`config.mk`:
```
export PLATFORM = ihp-sg13g2
export DESIGN_NAME = time_set_ctrl
export DESIGN_NICKNAME = d
export VERILOG_FILES = /design/src/rtl/time_set_ctrl.sv
export SDC_FILE = /design/constraint.sdc
export NUM_CORES = 1
export LEC_CHECK = 0
export BUFFER_PORTS_ARGS = -buffer_cell sg13g2_buf_1
export CELL_PAD_IN_SITES_DETAIL_PLACEMENT = 0
export CELL_PAD_IN_SITES_GLOBAL_PLACEMENT = 2
export CORE_UTILIZATION = 35
export DETAILED_ROUTE_END_ITERATION = 16
export HOLD_SLACK_MARGIN = 0.06
export PLACE_DENSITY_LB_ADDON = 0.1
export SETUP_SLACK_MARGIN = 0.4
export SKIP_CTS_REPAIR_TIMING = 1
export SYNTH_ARGS = -nofsm -noshare
export SYNTH_HDL_FRONTEND = slang
export SYNTH_SLANG_ARGS = --single-unit
```
`constraint.sdc`:
```
create_clock -name CLOCK_50 -period 1.5 [get_ports CLOCK_50]
set_clock_uncertainty 0.2 [all_clocks]
set_input_delay 0.3 -clock CLOCK_50 [delete_from_list [all_inputs] [get_ports CLOCK_50]]
set_output_delay 0.3 -clock CLOCK_50 [all_outputs]
set_load 0.01 [all_outputs]
```
`src/rtl/time_set_ctrl.sv`:
```
// Clock-setting controller: MODE/ADJ press codes drive an RUN/SET_HH/SET_MM/SET_SS editor.
// Optional inactivity abort in set mode is built when TIME_SET_TIMEOUT_EN is defined.
module time_set_ctrl #(
  parameter int BLINK_CYC   = 25_000_000,
  parameter int TIMEOUT_CYC = 500_000_000
) (
  input  logic       CLOCK_50,
  input  logic       rst_n,
  input  logic [1:0] mode_st,
  input  logic [1:0] adj_st,
  input  logic [4:0] cur_hh,
  input  logic [5:0] cur_mm,
  input  logic [5:0] cur_ss,
  output logic [4:0] set_hh,
  output logic [5:0] set_mm,
  output logic [5:0] set_ss,
  output logic       load,
  output logic       setting,
  output logic [2:0] blink_mask
);

  typedef enum logic [1:0] {RUN, SET_HH, SET_MM, SET_SS} state_t;

  localparam int BW = (BLINK_CYC > 1) ? $clog2(BLINK_CYC) : 1;
  localparam logic [BW-1:0] BLINK_LAST = BW'(BLINK_CYC - 1);

  state_t      state_q, state_d;
  logic [1:0]  mode_prev, adj_prev;
  logic        mode_short, mode_long, adj_short, adj_long;
  logic        mode_ev, adj_ev;
  logic [4:0]  hh_q, hh_d;
  logic [5:0]  mm_q, mm_d, ss_q, ss_d;
  logic        load_q, load_d;
  logic        setting_q;
  logic [BW-1:0] blink_cnt;
  logic        blink_ph;
  logic        blink_restart;
  logic        timeout_hit;

  // An event is a fresh press: previous code idle, current code short or long.
  assign mode_short = (mode_prev == 2'b00) && (mode_st == 2'b01);
  assign mode_long  = (mode_prev == 2'b00) && (mode_st == 2'b10);
  assign adj_short  = (adj_prev == 2'b00) && (adj_st == 2'b01);
  assign adj_long   = (adj_prev == 2'b00) && (adj_st == 2'b10);
  assign mode_ev    = mode_short || mode_long;
  assign adj_ev     = adj_short || adj_long;

`ifdef TIME_SET_TIMEOUT_EN
  localparam logic [28:0] TO_LAST = 29'(TIMEOUT_CYC - 1);
  logic [28:0] to_cnt;

  assign timeout_hit = (state_q != RUN) && !mode_ev && !adj_ev && (to_cnt == TO_LAST);

  always_ff @(posedge CLOCK_50) begin
    if (!rst_n) begin
      to_cnt <= '0;
    end else if (state_q == RUN || state_d == RUN || mode_ev || adj_ev) begin
      to_cnt <= '0;
    end else begin
      to_cnt <= to_cnt + 29'd1;
    end
  end
`else
  assign timeout_hit = 1'b0;
`endif

  always_comb begin
    state_d       = state_q;
    hh_d          = hh_q;
    mm_d          = mm_q;
    ss_d          = ss_q;
    load_d        = 1'b0;
    blink_restart = 1'b0;
    case (state_q)
      RUN: begin
        if (mode_long) begin
          state_d       = SET_HH;
          hh_d          = cur_hh;
          mm_d          = cur_mm;
          ss_d          = cur_ss;
          blink_restart = 1'b1;
        end
      end
      default: begin
        // MODE has priority, so a simultaneous ADJ event is dropped here.
        if (mode_long) begin
          state_d = RUN;
          load_d  = 1'b1;
        end else if (mode_short) begin
          case (state_q)
            SET_HH:  state_d = SET_MM;
            SET_MM:  state_d = SET_SS;
            default: state_d = SET_HH;
          endcase
        end else if (adj_ev) begin
          blink_restart = 1'b1;
          case (state_q)
            SET_HH: begin
              if (adj_short) hh_d = (hh_q == 5'd23) ? 5'd0 : hh_q + 5'd1;
              else           hh_d = (hh_q == 5'd0) ? 5'd23 : hh_q - 5'd1;
            end
            SET_MM: begin
              if (adj_short) mm_d = (mm_q == 6'd59) ? 6'd0 : mm_q + 6'd1;
              else           mm_d = (mm_q == 6'd0) ? 6'd59 : mm_q - 6'd1;
            end
            default: begin
              if (adj_short) ss_d = (ss_q == 6'd59) ? 6'd0 : ss_q + 6'd1;
              else           ss_d = (ss_q == 6'd0) ? 6'd59 : ss_q - 6'd1;
            end
          endcase
        end else if (timeout_hit) begin
          state_d = RUN;
        end
      end
    endcase
  end

  always_ff @(posedge CLOCK_50) begin
    if (!rst_n) begin
      state_q   <= RUN;
      hh_q      <= '0;
      mm_q      <= '0;
      ss_q      <= '0;
      load_q    <= 1'b0;
      setting_q <= 1'b0;
      blink_cnt <= '0;
      blink_ph  <= 1'b0;
      // Track the live codes during reset so a code held across reset is not a press.
      mode_prev <= mode_st;
      adj_prev  <= adj_st;
    end else begin
      state_q   <= state_d;
      hh_q      <= hh_d;
      mm_q      <= mm_d;
      ss_q      <= ss_d;
      load_q    <= load_d;
      setting_q <= (state_d != RUN);
      mode_prev <= mode_st;
      adj_prev  <= adj_st;
      if (state_d == RUN || blink_restart) begin
        blink_cnt <= '0;
        blink_ph  <= 1'b0;
      end else if (blink_cnt == BLINK_LAST) begin
        blink_cnt <= '0;
        blink_ph  <= ~blink_ph;
      end else begin
        blink_cnt <= blink_cnt + 1'b1;
      end
    end
  end

  always_comb begin
    blink_mask = 3'b000;
    case (state_q)
      SET_HH:  blink_mask = {blink_ph, 2'b00};
      SET_MM:  blink_mask = {1'b0, blink_ph, 1'b0};
      SET_SS:  blink_mask = {2'b00, blink_ph};
      default: blink_mask = 3'b000;
    endcase
  end

  assign set_hh  = hh_q;
  assign set_mm  = mm_q;
  assign set_ss  = ss_q;
  assign load    = load_q;
  assign setting = setting_q;

endmodule
```
Yosys cells after proc, flatten, opt, wreduce, memory -nomap -nowiden --
Cells that the tools add are included.
Storage, ports and cells: flip-flop bits (word level) 51, bits in latches 0, memory bits (writable) 0, bits in read-only memories 0, input bits 23, logic and storage cells 96, memories kept 0
Operators by class: add/sub/neg operators 7, $mul 0, div/mod/pow operators 0, order comparisons 0, equal/unequal tests 15, shifts and indexed selects 0, mux-type cells 38, bitwise logic cells 2, reductions and logical operators 24
Operators by type and width (number):
- $mux 6 | 18
- $mux 5 | 9
- $add 25x1->25 const B | 1
- $eq 25x25->1 const B | 1
- $reduce_and 5->1 | 3
- $add 6x1->6 const B | 2
- $eq 6x6->1 const B | 2
- $logic_not 6->1 | 2
- $sub 6x1->6 const B | 2
- $pmux 3 s3 | 1
- $eq 2x2->1 const B | 4
- $logic_not 2->1 | 4
- $mux 2 | 4
- $reduce_bool 2->1 | 4
- $eq 2x1->1 const B | 3
- $ne 2x1->1 const B | 3
- $reduce_or 2->1 | 3
- $add 5x1->5 const B | 1
- $eq 5x5->1 const B | 1
- $logic_not 5->1 | 1
- $mux 1 | 5
- $sub 5x1->5 const B | 1
- $logic_and 1x1->1 | 4
- $pmux 2 s2 | 1
- other kinds (4) | 6

Depth between registers and ports, before layout --
Gate-level depths: netlist of run 1.
depth after elaboration 9, gate-level depth with buffers 9, depth with buffers taken out 5

Least setup slack after synthesis of run 1 --
Ideal clock, no wire load.
kind input to register, from input port adj_st[1], to register mm_q[1] (netlist: set_mm[1]), data arrival time 1091 ps, slack 92 ps, stages 6, path buffers 1, cells stage by stage xor2_1 -> and3_1 -> buf_8 -> nand4_1 -> a221oi_1 -> a21o_1
Between the ends: word-level cells in the longest chain between the ends 8
RTL lines:
- from (decl) | line 10 | input logic [1:0] adj_st,
- $eq 2x1->1 | line 43 | assign adj_short = (adj_prev == 2'b00) && (adj_st == 2'b01);
- $logic_and 1x1->1 | line 43
- $mux 6 | line 103 | if (adj_short) mm_d = (mm_q == 6'd59) ? 6'd0 : mm_q + 6'd1;
- $mux 6 | line 97 | case (state_q)
- $mux 6 | line 95 | end else if (adj_ev) begin
- $mux 6 | line 89 | end else if (mode_short) begin
- $mux 6 | line 86 | if (mode_long) begin
- $mux 6 | line 74 | case (state_q)
- to (signal assigned) | line 134 | mm_q <= mm_d;
- to (decl) | line 32 | logic [5:0] mm_q, mm_d, ss_q, ss_d;
Several ways; a longest one is shown, not always the timed one. The select of a mux whose other input is x is not followed. A chain may end at the register's enable or synchronous reset.

Worst setup path after layout of run 1 --
from register state_q[0], to register blink_cnt[0]
Between the ends: word-level cells in the longest chain between the ends 8
RTL lines:
- from (decl) | line 27 | state_t state_q, state_d;
- from (signal assigned) | line 132 | state_q <= state_d;
- $eq 2x2->1 or $eq 2x1->1 (tied branches) | line 90 | case (state_q)
- $pmux 2 s2 | line 90
- $mux 2 | line 89
- $mux 2 | line 86
- $mux 2 | line 74
- $logic_not 2->1 | line 140 | if (state_d == RUN || blink_restart) begin
- $logic_or 1x1->1 * | line 140
- $reduce_or 3->1 (no source line) *
- to (signal assigned) | line 147 | blink_cnt <= blink_cnt + 1'b1;
- to (decl) | line 35 | logic [BW-1:0] blink_cnt;
Every way passes the cells marked *; elsewhere a longest branch is shown, timed or not.

==> flow_summary.ini, run 1 <==
[yosys]
synth_top_cells_by_area = dfrbpq_1, and2_1, xnor2_1
syn_avg_cell_area_sq_um = 14.76
synthMuxAreaShare_pct = 0.5551
synthSimpleGateAreaFrac_pct = 30.34
synthCells = 443
synth_top_area_share_pct = 38.22
synthXorXnorAreaFrac_pct = 5.995
ys_seq_elements = 51
synth_cell_types = 36
yosysSeqAreaShare_pct = 38.22
synth_comb_area_leader = simple AND/OR/NAND/NOR gates
synth_compound_area_share_pct = 16.07
synthesis.area_sq_um = 6537
yosysWarnings = 1
synth_top_area_cell = dfrbpq_1

[setup_path]
crit_path_max_fanout = 8
end_kind = flop
crit_path_start = state_q[0]
slowest_delay_ns = 0.20
cpMostUsedCell = buf_4
cp.arrival_ns = 1.32
r2r-start = state_q[0]
cp_cell_sequence = or2_2, nand3_1, buf_4, o21ai_1, a221oi_1, buf_4, buf_8, nor2b_1
crit_type = reg2reg
slowest_stage = dfrbpq_2
worstPathRequired_ns = 1.42
startpoint_type = flop

[power]
p_total_mw = 2.817
powerDensity_nw_per_um2 = 322.6
p_leak_nw = 618.7
p_int_mw = 2.282
vdd_drop_max_mv = 8.105
p_clk_share_pct = 20.2
switchingPower_uw = 534.4
combPwrFrac_pct = 13.1
swShare_pct = 18.97
power_frac_seq_pct = 66.7

[die]
core-area_sq_um = 18040
std_cell_rows = 35
initial_core_util_pct = 36.25
taps = 0
die_h_um = 171.7
io_pins = 45
dieArea_sq_um = 29470
chipWidth_um = 171.7

[timing]
drv_slew = 0
finalCriticalPeriod_ns = 1.395
final_hold_viol_count = 0
fmax_ghz = 0.7170
fanout_violations = 0
tightest_slew_ns = 0.2144
post-route-period-util_pct = 92.98
finalSetupViolCount = 0
holdWs_ns = 0.09293
rsz0062_at_grt = yes
slew_headroom_pct = 91.45

[place]
gp_congestion = 0.4638
io_buffers = 44
hpwl_mm = 11.53
place_area_sq_um = 7601
dp_cells = 579

[drt]
ant_nets = 0
wl_per_cell_um = 23.51
drc = 0
dr.pass1.iters = 4
routed_wl_mm = 15.17
via_per_inst = 5.608
drt_iter0_drc = 182
vias = 3617

[finish]
drive_gt1_share_pct = 22.17
diodes = 0
instances_no_fill = 645
design_area_sq_um = 8735
utilization_pct = 48.43
layout.nets = 663
syn_to_final_growth_pct = 33.61

[outcome]
status = finished clean

[global_route]
grt_max_degree = 9
use_metal2_pct = 18.57
grt_pass1_wl_mm = 23.29
grt_use_total_pct = 6.960
grt_pass1_vias = 3587
antenna_found_initial = 0
overflow = 0
use_metal4_pct = 0.2001
grtUsagemetal3_pct = 10.02
busiest_layer = Metal2

[clocking]
clk_pin_slew_worst_paths_ns = 0.05
cts_root_buffer = buf_4
h-tree-depth = 3
cts_tree = done
clk_latency_ns = 0.24
cts_buffer_depth = 2
cts_made_buffers = 9
cts.sinks = 51

[job]
maxCapViolations = 0

[hold_path]
hp-class = in2reg
min_from = cur_hh[0]
==> per-layer routing <==
metal   up-vias  routed length [um]
Metal5        -                   0
Metal4        0                 269
Metal3       50                5835
Metal2     1599                9060
Metal1     1968                   -
==> cell usage after synthesis <==
cell / count
nor4_2: 1
or4_1: 4
buf_8: 8
a221oi_1: 20
nor2_2: 2
inv_1: 16
a21o_1: 17
buf_2: 14
nand2_2: 1
and4_1: 8
xnor2_1: 22
and2_1: 38
a21oi_1: 29
a22oi_1: 5
or2_2: 1
nor2_1: 24
xor2_1: 5
o21ai_1: 25
nand2_1: 28
and3_1: 6
nor3_1: 16
nor3_2: 2
nand2b_1: 5
or3_1: 4
buf_4: 3
inv_2: 1
nand3b_1: 1
or2_1: 8
dfrbpq_1: 51
tiehi: 1
nand4_1: 17
nor4_1: 11
nor2b_1: 8
buf_1: 16
mux2_1: 2
nand3_1: 23
==> power groups by stage <==
| stage | clock network [mW] | registers [mW] | logic (mW) |
|---|---|---|---|
| 2_1_floorplan | 0 | 1.90 | 0.212 |
| 6_report | 0.569 | 1.88 | 0.370 |
| 5_1_grt | 0.653 | 1.88 | 0.409 |
| 4_1_cts | 0.602 | 1.87 | 0.301 |
| 3_5_place_dp | 0 | 1.90 | 0.299 |
| 3_3_place_gp | 0 | 1.90 | 0.299 |
==> critical path: cells and delay by family (launching register included) <==
family	cells	cell delay, ns
buffers and inverters	3	0.36
flip-flops	1	0.20
AO/OA/AOI/OAI	2	0.23
AND/OR/NAND/NOR	3	0.29
==> state kept, by name (all words and copies together), names as in the netlist <==
register / count
blink_cnt: 25
blink_ph: 1
set_mm: 6
set_hh: 5
state_q: 2
mode_prev: 2
load: 1
adj_prev: 2
set_ss: 6
setting: 1
==> logic make-up (layout without fill, tap and decap cells) <==
kind of cell	after synthesis	count (layout)
AOI/OAI and AO/OA	96	96
xor gates and xnor gates	27	27
buffers and inverters	58	210
DFF	51	51
muxes	2	2
other	1	51
and+or+nand+nor	208	208
==> layout by cell type, fill, tap and decap left out, drive strengths merged, types with 5 or more instances in the layout <==
master	n
tiehi	51
a21o	17
nand2	29
xor2	5
o21ai	25
inv	22
a22oi	5
dfrbpq	51
a21oi	29
nor2	26
xnor2	22
nor4	12
and3	6
and4	8
nand4	17
nand2b	5
or2	9
nand3	23
nor2b	8
a221oi	20
and2	38
nor3	18
buf	186
==> worst paths after layout <==
check / end / depth (start not counted) / slack, ns
min: set_hh[0] / 3 / 0.09
min reg2reg: set_ss[2] / 2 / 0.13
max: blink_cnt[0] / 8 / 0.11
max reg2reg: blink_cnt[0] / 8 / 0.11
==> per-stage QoR <==
stage                     TNS [ns]  setup slack [ns]
after floorplan                  0            0.1432
after global placement      -2.404          -0.09737
after detailed placement    -2.628           -0.1049
after CTS                 -0.09827          -0.08566
after global routing             0           0.02545
final                            0            0.1053
==> cell type report <==
| cell class | instances | area (sq um) |
|---|---|---|
| timing repair buffer | 177 | 1920 |
| fill | 1142 | 9301 |
| multi-input combinational | 333 | 3634 |
| inverter | 17 | 96.16 |
| clock inverter | 5 | 27.22 |
| sequential | 51 | 2542 |
| tie | 51 | 370.1 |
| clock buffer | 11 | 145.2 |
(Power assumes the default switching activity.)
==> run 2: changes to the inputs <==
- CORE_UTILIZATION: 35 -> 36
- CTS_BUF_LIST: not set -> sg13g2_buf_4 sg13g2_buf_8
==> run 2 against run 1 <==
Combinational power up 6.5%. Routed wire length down 1.3%. Sequential power about the same. Critical path type is now reg2out. Largest cell class unchanged. Highest routed layer is now Metal5.
==> flow_summary.ini, run 2 (synthesized netlist as in run 1, its figures left out) <==
[clocking]
cts_root_buffer = buf_4
cts_made_buffers = 9
cts.sinks = 51
h-tree-depth = 3
cts_buffer_depth = 2
clk_pin_slew_worst_paths_ns = 0.06
clk_latency_ns = 0.24
cts_tree = done

[setup_path]
ff2ff_path_depth = 7
crit_type = reg2out
crit_path_max_fanout = 4
r2r_slack_ns = 0.12
cp.arrival_ns = 0.90
crit_path_start = state_q[0]
r2r-start = blink_cnt[12]
crit_buf_inv = 4
startpoint_type = flop
end_kind = output port
cp.depth = 6
slowest_delay_ns = 0.21
crit_family = buffers and inverters
reg2reg_to = blink_cnt[14]
slowest_stage = dfrbpq_2
worstPathRequired_ns = 1.00
crit_end = blink_mask[2]
cp_cell_sequence = buf_8, inv_2, nor2_2, buf_2, and2_1, buf_1

[die]
dieArea_sq_um = 28820
core-area_sq_um = 17780
die_h_um = 169.8
io_pins = 45
std_cell_rows = 35
taps = 0
initial_core_util_pct = 36.77
chipWidth_um = 169.8

[finish]
drive_gt1_share_pct = 23.93
final_common_cell = buf_1
layout_common_cells = buf_1, tiehi, and2_1
syn_to_final_growth_pct = 37.83
instances_no_fill = 652
top_register = blink_cnt
utilization_pct = 50.67
largest_reg_flops = 25
diodes = 0
design_area_sq_um = 9010
layout.nets = 670

[global_route]
grt_max_degree = 9
grt_pass1_wl_mm = 23.05
grt_pass1_vias = 3504
antenna_found_initial = 0
grt_use_total_pct = 7.028
overflow = 0

[timing]
post-route-period-util_pct = 93.60
rsz0062_at_grt = yes
holdWs_ns = 0.08715
slew_headroom_pct = 92.32
finalCriticalPeriod_ns = 1.404
final_hold_viol_count = 0
finalSetupViolCount = 0
final.setup.tns_ns = 0
tightest_slew_ns = 0.1926
fmax_ghz = 0.7122
fanout_violations = 0
drv_slew = 0

[place]
io_buffers = 44
dp_cells = 578
hpwl_mm = 11.24
gp_congestion = 0.4579
place_area_sq_um = 7590

[drt]
ant_nets = 0
drt_iter0_drc = 242
via_per_inst = 5.529
routed_wl_mm = 14.97
dr.pass1.iters = 4
wl_per_cell_um = 22.97
vias = 3605
drc = 0

[power]
p_leak_nw = 592.5
vdd_drop_max_mv = 6.169
powerDensity_nw_per_um2 = 317.7

[outcome]
status = finished clean

[job]
maxCapViolations = 0

[hold_path]
hp-class = in2reg
## run 2: changes by cell type in the layout (fill, tap and decap cells not counted), sizes merged
cell	change
dlygate4sd3	+1
inv	+2
buf	+4
## run 2: worst min-delay path by stage
stage,from,end,cells after the start
6_report,cur_mm[0],set_mm[0],3
3_5_place_dp,blink_ph,blink_ph,2
5_1_grt,cur_hh[0],set_hh[0],3
4_1_cts,adj_st[0],adj_prev[0],1
3_3_place_gp,blink_ph,blink_ph,2
2_1_floorplan,blink_ph,blink_ph,2
## run 2: cell type report
type	count	area, sq um
sequential	51	2549
fill	1113	8771
multi-input combinational	333	3654
clock buffer	9	130.6
clock inverter	7	38.10
tie	51	370.1
timing repair buffer	184	2172
inverter	17	96.16
## run 2: layer usage
layer / wire length (um) / GRT usage, % / vias to the layer above
Metal2: 8989 / 19.40 / 1566
Metal3: 5610 / 9.806 / 58
Metal5: 9 / 0 / -
Metal1: - / - / 1979
Metal4: 365 / 0 / 2
## run 2: tightest hold or removal path, delay by kind of cell
kind | cells | cell delay [ns]
compound gates | 2 | 0.13
buf+inv | 1 | 0.07
## run 2: power by group
group / internal (mW) / total (mW) / switching [mW]
registers: 1.86 / 1.88 / 0.0157
clock network: 0.237 / 0.591 / 0.354
logic: 0.196 / 0.394 / 0.198
## run 2: metrics by stage
| step | total power, mW | setup WS (ns) |
|---|---|---|
| 6_report | 2.862 | 0.09599 |
| 5_1_grt | 2.987 | 0.01146 |
| 4_1_cts | 2.795 | -0.09529 |
| 3_5_place_dp | 2.197 | -0.1146 |
| 3_3_place_gp | 2.198 | -0.09160 |
| 2_1_floorplan | 2.107 | 0.1432 |
==> run 3: changes to the inputs <==
- ABC_AREA: not set -> 1
- CORE_UTILIZATION: 36 -> 33
==> run 3 against run 2 <==
Cell count fell by 8.6%. Synthesized cell count fell by 13%. Clock-buffer cell count did not move. Non-clock buffer count fell by 32. Total power fell by 6.8%. Sequential share of layout area rose by 5.0 points. Largest power group unchanged. Sequential cell count did not move. Critical endpoint is now blink_cnt[24]. Clock power fell by 3.9%. The flow now finishes with violations (setup timing). Hold slack got worse by 0.0064 ns. Via count fell by 19%. Die area fell by 10%.
==> flow_summary.ini, run 3 <==
[setup_path]
crit_type = reg2reg
worstPathRequired_ns = 1.43
r2r-start = blink_cnt[2]
crit_buf_inv = 2
cp_cell_sequence = inv_1, nor3_2, nand4_1, buf_2, nor3_2, nand3_1, nor3_2, nand3_1, nor3_2, nand2_2, nand2b_2, nor2b_2
startpoint_type = flop
cpMostUsedCell = nor3_2
crit_family = simple AND/OR/NAND/NOR gates
crit_path_max_fanout = 4
end_kind = flop
cp.arrival_ns = 1.56
slowest_delay_ns = 0.19
cp.depth = 12
ff2ff_path_depth = 12
crit_path_start = blink_cnt[2]
slowest_stage = dfrbpq_1

[finish]
instances_no_fill = 596
layout_common_cells = buf_1, tiehi, inv_1, nor2_1, o21ai_1
diodes = 0
fillCellCount = 970
multi_input_area_sq_um = 2667
syn_to_final_growth_pct = 45.51
layout.nets = 614
largest_reg_flops = 25
utilization_pct = 50.30
final_common_cell = buf_1
final-seq-area_sq_um = 2540
top_register = blink_cnt
drive_gt1_share_pct = 27.68

[clocking]
cts_root_buffer = buf_4
cts.sinks = 51
cts_tree = done
clk_latency_ns = 0.24
clk_pin_slew_worst_paths_ns = 0.06
cts_made_buffers = 9
cts_buffer_depth = 2
h-tree-depth = 3

[timing]
tightest_slew_ns = 0.2467
fanout_violations = 0
finalSetupViolCount = 13
finalCriticalPeriod_ns = 1.634
rsz0062_at_grt = yes
post-route-period-util_pct = 108.9
fin_ws_ns = -0.1340
slew_headroom_pct = 90.16
final_hold_viol_count = 0
final.setup.tns_ns = -0.8313
fmax_ghz = 0.6120
drv_slew = 0

[place]
hpwl_mm = 8.504
gp_congestion = 0.4399
dp_cells = 545
preCtsSetupSlack_ns = -0.2398
io_buffers = 44

[yosys]
yosysSeqAreaShare_pct = 47.70
ys_seq_elements = 51
yosysMostFrequentCell = nor2_1
synthesis.area_sq_um = 5238
syn_avg_cell_area_sq_um = 13.57
synth_top_area_cell = dfrbpq_1
synthFlopType = dfrbpq_1
synth_cell_types = 25
ys_top_cells_by_count = nor2_1, inv_1, dfrbpq_1
synthCells = 386
synth_top_cells_by_area = dfrbpq_1, nor2_1, a21oi_1
yosysWarnings = 1
synth_top_area_share_pct = 47.70

[global_route]
grt_use_total_pct = 5.840
grt_pass1_vias = 2932
grt_pass1_wl_mm = 17.52
grt_max_degree = 9
overflow = 0
antenna_found_initial = 0

[drt]
via_per_inst = 4.924
routed_wl_mm = 11.26
ant_nets = 0
drc = 0
vias = 2935
drt_iter0_drc = 160
wl_per_cell_um = 18.89
dr.pass1.iters = 4

[outcome]
violations = setup timing
status = finished, violations left

[hold_path]
hp-class = in2reg
hold_depth = 3
min_from = cur_mm[2]

[power]
switchingPower_uw = 473.8
p_int_mw = 2.195
swShare_pct = 17.75
combPwrFrac_pct = 8.7
p_leak_nw = 497.4
p_total_mw = 2.669
vdd_drop_max_mv = 3.060
power_frac_seq_pct = 70.0
powerDensity_nw_per_um2 = 350.2
p_clk_share_pct = 21.3

[die]
initial_core_util_pct = 34.57
chipWidth_um = 161.0
die_h_um = 161.0
io_pins = 45
std_cell_rows = 32
core-area_sq_um = 15150
dieArea_sq_um = 25920
taps = 0

[job]
maxCapViolations = 0
-- run 3: kinds of logic (layout without fill, tap and decap cells) --
| family | after synthesis | count (layout) | synth area share, % |
|---|---|---|---|
| compound gates | 83 | 83 | 15.10 |
| xor+xnor | 3 | 3 | 0.8313 |
| buf+inv | 68 | 228 | 7.378 |
| flops | 51 | 51 | 47.70 |
| other cells | 1 | 51 | 0.1386 |
| simple gates | 180 | 180 | 28.85 |
-- run 3: worst paths after layout --
check	to	slack [ns]
setup / recovery	blink_cnt[24]	-0.13
hold / removal	set_mm[2]	0.08
setup reg to reg	blink_cnt[24]	-0.13
hold reg to reg	blink_cnt[19]	0.10
-- run 3: cell type report --
cell class / count / area share (%)
multi-input cells: 266 / 34.99
flip-flops and latches: 51 / 33.33
repair buffers: 152 / 19.26
inverters: 60 / 5.356
tie cells: 51 / 4.856
clock buffers: 9 / 1.714
clock inverters: 7 / 0.4999
-- run 3: power by group through the flow --
stage          clock (mW)  sequential, mW  combinational [mW]
2_1_floorplan           0            1.89               0.111
3_3_place_gp            0            1.89               0.185
3_5_place_dp            0            1.89               0.185
4_1_cts             0.597            1.86               0.186
5_1_grt             0.662            1.86               0.261
6_report            0.568            1.87               0.233
-- run 3: per-layer routing --
| layer | wire length [um] | global-route usage [%] |
|---|---|---|
| Metal5 | 0 | 0 |
| Metal4 | 181 | 0 |
| Metal3 | 4313 | 8.257 |
| Metal2 | 6764 | 16.03 |
-- run 3: tightest hold or removal path, delay by kind of cell --
kind            cells  cell delay, ns
compound gates      2            0.12
buf+inv             1            0.07
-- run 3: per-stage QoR --
step                      hold slack, ns  cell area [sq um]
after global routing             0.06913               7622
after CTS                       -0.05166               6715
after detailed placement         0.08737               6546
final                            0.08076               7622
after global placement           0.08637               6546
after floorplan                  0.04696               5730
